===== src/rtl/transport_sequencer.sv =====
// transport_sequencer: record/overdub/playback address sequencer for a loop RAM.
// Tracks the transport state and drives the sequence RAM address and write enable.
// Ports:
//   clk        system clock, all state changes on the rising edge
//   reset      asynchronous active-low reset
//   rec        record button level, already synchronized to clk
//   play_en    replay enable level
//   step_tick  one-cycle step strobe
//   clear      one-cycle pulse that erases the loop
//   addr       sequence RAM address
//   wr_en      sequence RAM write enable, high exactly while in RECORD
//   loop_end   highest recorded address
//   state      EMPTY=0, IDLE=1, RECORD=2, PLAY=3
//   loop_wrap  one-cycle pulse when playback returns to address 0
//   rec_done   one-cycle pulse on leaving RECORD
//   full       a recording reached MAX_ADDR; sticky until clear or reset
module transport_sequencer #(
   parameter int unsigned ADDR_W   = 11,
   parameter int unsigned MAX_ADDR = 2**ADDR_W - 1
) (
   input  logic              clk,
   input  logic              reset,
   input  logic              rec,
   input  logic              play_en,
   input  logic              step_tick,
   input  logic              clear,
   output logic [ADDR_W-1:0] addr,
   output logic              wr_en,
   output logic [ADDR_W-1:0] loop_end,
   output logic [1:0]        state,
   output logic              loop_wrap,
   output logic              rec_done,
   output logic              full
);

   typedef enum logic [1:0] {
      ST_EMPTY  = 2'd0,
      ST_IDLE   = 2'd1,
      ST_RECORD = 2'd2,
      ST_PLAY   = 2'd3
   } state_t;

   localparam logic [ADDR_W-1:0] MAX_A = ADDR_W'(MAX_ADDR);

   state_t            state_q, state_d;
   logic [ADDR_W-1:0] addr_q, addr_d;
   logic [ADDR_W-1:0] loop_end_q, loop_end_d;
   logic              full_q, full_d;
   logic              loop_wrap_q, loop_wrap_d;
   logic              rec_done_q, rec_done_d;
   logic              wr_en_q;
   logic              rec_q;
   logic              armed_q;
   logic              rec_rise;
   logic [ADDR_W-1:0] addr_inc;

   // armed_q masks the first cycle after reset so a rec already held high is not an edge
   assign rec_rise = rec & ~rec_q & armed_q;
   assign addr_inc = addr_q + ADDR_W'(1);

   // Next-state and next-output logic; clear outranks everything, a state change never steps addr
   always_comb begin
      state_d     = state_q;
      addr_d      = addr_q;
      loop_end_d  = loop_end_q;
      full_d      = full_q;
      loop_wrap_d = 1'b0;
      rec_done_d  = 1'b0;

      if (clear) begin
         state_d    = ST_EMPTY;
         addr_d     = '0;
         loop_end_d = '0;
         full_d     = 1'b0;
         rec_done_d = (state_q == ST_RECORD);
      end else begin
         case (state_q)
            ST_EMPTY: begin
               if (rec_rise) begin
                  state_d    = ST_RECORD;
                  addr_d     = '0;
                  loop_end_d = '0;
               end
            end

            ST_RECORD: begin
               if (!rec) begin
                  rec_done_d = 1'b1;
                  addr_d     = '0;
                  state_d    = play_en ? ST_PLAY : ST_IDLE;
               end else if (step_tick) begin
                  if (addr_q < MAX_A) begin
                     addr_d = addr_inc;
                     // overdub beyond the old end extends the loop; it never shrinks
                     if (addr_inc > loop_end_q) begin
                        loop_end_d = addr_inc;
                     end
                  end else begin
                     full_d = 1'b1;
                  end
               end
            end

            ST_IDLE: begin
               if (rec_rise) begin
                  state_d = ST_RECORD;
               end else if (play_en) begin
                  state_d = ST_PLAY;
               end
            end

            ST_PLAY: begin
               if (rec_rise) begin
                  state_d = ST_RECORD;
               end else if (!play_en) begin
                  state_d = ST_IDLE;
               end else if (step_tick) begin
                  // >= keeps addr inside the loop even if it were ever past loop_end
                  if (addr_q >= loop_end_q) begin
                     addr_d      = '0;
                     loop_wrap_d = 1'b1;
                  end else begin
                     addr_d = addr_inc;
                  end
               end
            end

            default: begin
               state_d = ST_EMPTY;
            end
         endcase
      end
   end

   // State and output registers
   always_ff @(posedge clk or negedge reset) begin
      if (!reset) begin
         state_q     <= ST_EMPTY;
         addr_q      <= '0;
         loop_end_q  <= '0;
         full_q      <= 1'b0;
         loop_wrap_q <= 1'b0;
         rec_done_q  <= 1'b0;
         wr_en_q     <= 1'b0;
         rec_q       <= 1'b0;
         armed_q     <= 1'b0;
      end else begin
         state_q     <= state_d;
         addr_q      <= addr_d;
         loop_end_q  <= loop_end_d;
         full_q      <= full_d;
         loop_wrap_q <= loop_wrap_d;
         rec_done_q  <= rec_done_d;
         wr_en_q     <= (state_d == ST_RECORD);
         rec_q       <= rec;
         armed_q     <= 1'b1;
      end
   end

   assign addr      = addr_q;
   assign wr_en     = wr_en_q;
   assign loop_end  = loop_end_q;
   assign state     = 2'(state_q);
   assign loop_wrap = loop_wrap_q;
   assign rec_done  = rec_done_q;
   assign full      = full_q;

endmodule


===== config.mk =====
export PLATFORM = ihp-sg13g2
export DESIGN_NAME = transport_sequencer
export DESIGN_NICKNAME = d
export VERILOG_FILES = /design/src/rtl/transport_sequencer.sv
export SDC_FILE = /design/constraint.sdc
export NUM_CORES = 1
export LEC_CHECK = 0
export BUFFER_PORTS_ARGS = -buffer_cell sg13g2_buf_2
export CAP_MARGIN = 20
export CELL_PAD_IN_SITES_DETAIL_PLACEMENT = 1
export CELL_PAD_IN_SITES_GLOBAL_PLACEMENT = 2
export CORE_MARGIN = 24
export CORE_UTILIZATION = 40
export DETAILED_ROUTE_END_ITERATION = 6
export GPL_ROUTABILITY_DRIVEN = 0
export PLACE_DENSITY = 0.92
export SYNTH_ARGS = -nofsm -noshare
export SYNTH_HDL_FRONTEND = slang
export SYNTH_SLANG_ARGS = --single-unit

===== constraint.sdc =====
create_clock -name clk -period 4.7 [get_ports clk]
set_input_delay 0.235 -clock clk [delete_from_list [all_inputs] [get_ports clk]]
set_output_delay 0.235 -clock clk [all_outputs]
set_load 0.01 [all_outputs]

---- Word level (Yosys, flattened, before mapping) ----
Index checks and enable logic that the tools add are counted.
word-level totals
  register bits ........................... 30
  input bits .............................. 6
operators by class
  add/sub/neg operators ................... 1
  $lt $le $gt $ge ......................... 3
  equality and inequality tests ........... 15
  mux-type cells .......................... 39
  bitwise gates (word level) .............. 3
  reductions and logical operators ........ 9
operators with widths
  kind                     number
  $mux W11                 14
  $pmux W11 S3             1
  $pmux W11 S2             1
  $ne A3 B3 Y1 const B     6
  $mux W2                  8
  $mux W1                  14
  $add A11 B1 Y11 const B  1
  $ge A11 B11 Y1           1
  $gt A11 B11 Y1           1
  $lt A11 B11 Y1 const B   1
  $pmux W2 S4              1
  $reduce_and A7 Y1        1
  $eq A2 B2 Y1 const B     3
  $ne A3 B2 Y1 const B     2
  $reduce_and A6 Y1        1
  $reduce_bool A2 Y1       3
  $ne A4 B3 Y1 const B     1
  $ne A4 B4 Y1 const B     1
  $reduce_and A4 Y1        1
  $reduce_bool A4 Y1       1
  $reduce_bool A3 Y1       1
  $and A1 B1 Y1            2
  $eq A2 B1 Y1 const B     1
  $logic_not A2 Y1         1
  2 further kinds          2

---- Logic depth before layout (Yosys ltp) ----
  depth in word-level cells ............... 8
  depth in mapped cells ................... 11
  gate-level depth less buffers ........... 8

---- Worst setup path after synthesis ----
Ideal clock, no wire load.
  kind .................................... register -> register
  start ................................... register addr_q[1], in the netlist addr[1]
  end ..................................... register loop_end_q[6], in the netlist loop_end[6]
  library setup time ...................... 117 ps
  arrival time ............................ 1475 ps
  data required time ...................... 4583 ps
  path slack .............................. 3108 ps
  cell stages (with the launch flop) ...... 12
  buffers on the path ..................... 3
  clock period less this slack ............ 1592 ps
  path through ............................ dfrbpq_1 buf_16 nand4_1 buf_4 a21o_1 a221oi_1 o21ai_1 a221oi_1 o21ai_1 nor3_2 buf_8 a21o_1
on the way
  cells in the longest elaborated chain, start to end .. 7
  elaborated cells between the ends (all ways) .. 12
  those cells by class .................... 1 x add/sub; 2 x order compare; 2 x eq/ne; 6 x mux; 1 x reduce/logical
RTL lines
  item                                                                     line  text
  start, declared                                                          46    logic [ADDR_W-1:0] addr_q, addr_d;
  start signal, assigned                                                   149   addr_q <= addr_d;
  parallel branches: the longest is 7 deep, another holds $add A11 B1 Y11  -
  end signal, assigned                                                     150   loop_end_q <= loop_end_d;
  end, declared                                                            47    logic [ADDR_W-1:0] loop_end_q, loop_end_d;
Parallel ways; which one is timed is not known. The select of a mux whose other input is x is not followed.
A chain may end at the register's enable or synchronous reset.

---- Worst setup path in the final report ----
  start ................................... register addr_q[3], in the netlist addr[3]
  end ..................................... register loop_end_q[6], in the netlist loop_end[6]
Same word-level chain as after synthesis.

==> results.py <==
metrics = {
    "status": {
        "status": "finished, final reports clean",
    },
    "global_route": {
        "grt_pass1_vias": 2189,
        "gr-total-overflow": 0,
        "antenna_found_initial": 0,
        "grt_start_max_net_pins": 9,
        "grt.total_usage_pct": 6.07,
        "grt_pass1_wl_mm": 14.7,
    },
    "routing": {
        "drtIter0Drc": 153,
        "ant_nets": 0,
        "wirelength_mm": 9.18,
        "wire_per_inst_um": 28.4,
        "vias_per_cell": 6.39,
        "firstDrtPassIters": 4,
        "vias": 2064,
        "drc": 0,
    },
    "floorplanning": {
        "design.portCount": 34,
        "tapcell.inserted": 0,
        "dieWidth_um": 147,
        "start_util_pct": 42.0,
        "die_h_um": 147,
        "fp.dieArea_sq_um": 21600,
        "rows": 25,
        "design.core.area_sq_um": 9300,
    },
    "placement": {
        "place.port_buffers": 33,
        "dp.cells": 312,
        "dp_hpwl_mm": 7.18,
    },
    "sta": {
        "finalHoldViolCount": 0,
        "clock.fmax_mhz": 434,
        "tightest_slew_ps": 406,
        "drv_fanout": 0,
        "finalCriticalPeriod_ps": 2300,
        "relSlewSlack_pct": 83.8,
        "setup-violations-final": 0,
        "min_period_over_period_pct": 49.0,
        "rsz0062_at_grt": "false",
        "slew_viol_final": 0,
        "skew_ps": 7.07,
        "tns_ps": 0,
    },
    "power_and_ir_drop": {
        "p_per_area_nw_per_um2": 120,
        "max-vdd-ir-drop_mv": 1.08,
        "leakage_nw": 295,
    },
    "clock_tree": {
        "cts_tree": "done",
        "htree_num_levels": 3,
        "clockBufferDepth": 2,
        "postCtsSetupBuffers": 0,
        "clk_latency_ps": 230,
        "clkSinkCount": 30,
        "holdBufCountCts": 0,
        "clock-root-buffer": "buf_4",
        "cts_buffers": 9,
        "cts_resized": 0,
        "clk_pin_slew_ps": 40,
    },
    "setup_path": {
        "cp-startpoint": "addr[3]$_DFFE_PN0P_",
        "critPathMaxFanout": 7,
        "cp-end-kind": "register",
        "worstReg2RegStart": "addr[3]$_DFFE_PN0P_",
        "path_cells": "nand4_1 -> buf_1 -> a21o_1 -> a221oi_1 -> o21ai_1 -> a221oi_1 -> o21ai_1 -> nor3_2 -> buf_1 -> a21o_1",
        "path_class": "register to register",
        "max_stage_delay_ps": 400,
        "crit_required_ps": 4810,
        "cpLargestDelayFamily": "compound AO/OA/AOI/OAI gates",
        "critPathSlowestCell": "nand4_1",
        "critPathBufInv": 2,
        "arrival_ps": 2410,
        "start_kind": "register",
    },
    "final_layout": {
        "areaGrowthSynthToFinish_pct": 9.80,
        "instances_no_fill": 323,
        "drive_gt1_share_pct": 14.2,
        "diodes": 0,
        "multi_input_area_sq_um": 2150,
        "nNetsFinal": 329,
        "seq_area_sq_um": 1470,
        "n_fill_cell": 685,
    },
    "synthesis": {
        "ys_seq_area_share_pct": 37.6,
        "avgSynthCellArea_sq_um": 14.3,
        "synth_area_sq_um": 3910,
        "synth_warnings": 1,
        "syn_inst": 274,
        "synth_nets": 280,
        "synth_seq_cells": 30,
        "synth_cell_types": 32,
    },
    "min_path": {
        "min_from": "rec",
        "hold_path_class": "primary input to register",
    },
    "run": {
        "cap_violations": 0,
    },
}
## Yosys cell counts (all sizes together)
master   n  area (sq um)
dfrbpq  30          1470
xnor2   12           174
nand2   17           123
nor2    29           214
or3      1          12.7
nor4     5          65.3
a22oi    5          54.2
inv     18          98.0
nand2b  18           163
a221oi  12           174
xor2     4          58.1
a21o    18           229
and4     2          29.0
nor2b   16           145
and2    12           109
a21oi   15           136
buf     12           181
o21ai   19           172
nand3    8          72.6
nand4    6          65.3
or2      4          36.3
nand3b   2          25.4
and3     1          12.7
nor3     7          78.0
tiehi    1          7.26
## layout make-up
cell class | count | area share [%]
multi-input combinational | 213 | 50.1
sequential | 30 | 34.3
timing repair buffer | 50 | 9.86
clock buffer | 9 | 3.05
inverter | 18 | 2.28
clock inverter | 2 | 0.254
tie | 1 | 0.169
## stage by stage
step / utilization [%] / hold WS (ps) / worst slack [ps] / cell area (sq um) / power (mW)
floorplan: - / 267 / 3110 / 3910 / 0.367
global placement: 44.6 / 299 / 2530 / 4150 / 0.379
detailed placement: 44.6 / 308 / 2470 / 4150 / 0.380
CTS: 46.1 / 122 / 2430 / 4290 / 0.518
global route: 46.1 / 116 / 2260 / 4290 / 0.533
finish: 46.1 / 129 / 2400 / 4290 / 0.515
## logic make-up (layout without fill, tap and decap cells)
| logic type | after synthesis | after routing | share of synthesized area, % |
|---|---|---|---|
| flip-flops | 30 | 30 | 37.6 |
| AND/OR/NAND/NOR | 128 | 128 | 29.5 |
| XOR/XNOR | 16 | 16 | 5.95 |
| AO/OA/AOI/OAI | 69 | 69 | 19.6 |
| other | 1 | 1 | 0.186 |
| buffers and inverters | 30 | 79 | 7.15 |
## worst register-to-register path: stages, from the launching register on
cell,delay [ps]
dfrbpq_1,260
nand4_1,400
buf_1,230
a21o_1,150
a221oi_1,130
o21ai_1,90
a221oi_1,210
o21ai_1,140
nor3_2,240
buf_1,200
a21o_1,140
## placed cells by master, fill, tap and decap left out, drive strengths merged
master / synthesis / final
nand3: 8 / 8
nand3b: 2 / 2
nand2b: 18 / 18
and2: 12 / 12
o21ai: 19 / 19
nor2b: 16 / 16
or2: 4 / 4
nand2: 17 / 17
buf: 12 / 59
nor3: 7 / 7
xor2: 4 / 4
a21oi: 15 / 15
a21o: 18 / 18
a22oi: 5 / 5
dfrbpq: 30 / 30
or3: 1 / 1
tiehi: 1 / 1
nand4: 6 / 6
nor4: 5 / 5
a221oi: 12 / 12
xnor2: 12 / 12
nor2: 29 / 29
and4: 2 / 2
and3: 1 / 1
inv: 18 / 20
## power breakdown
group / switching [mW] / total [mW] / internal [mW]
clock network: 0.0673 / 0.139 / 0.0712
logic: 0.0179 / 0.0263 / 0.00837
registers: 0.00193 / 0.350 / 0.348
total: 0.0871 / 0.515 / 0.427
## metal layers
layer / global-route usage (%) / vias up / wire length (um)
Metal1: - / 1071 / -
Metal2: 16.1 / 963 / 4990
Metal3: 9.04 / 30 / 4040
Metal4: 0 / 0 / 138
Metal5: 0 / - / 0
## final timing paths
kind / to / slack, ps / depth (start not counted)
min in group asynchronous: wr_en$_DFF_PN0_ / 210 / 1
max in group asynchronous: loop_end[8]$_DFFE_PN0P_ / 3700 / 4
min reg2reg: full$_DFFE_PN0P_ / 310 / 2
min: rec_q$_DFF_PN0_ / 130 / 1
max reg2reg: loop_end[6]$_DFFE_PN0P_ / 2400 / 10
max: loop_end[6]$_DFFE_PN0P_ / 2400 / 10
Note: power is estimated with default switching activity, not from simulation.
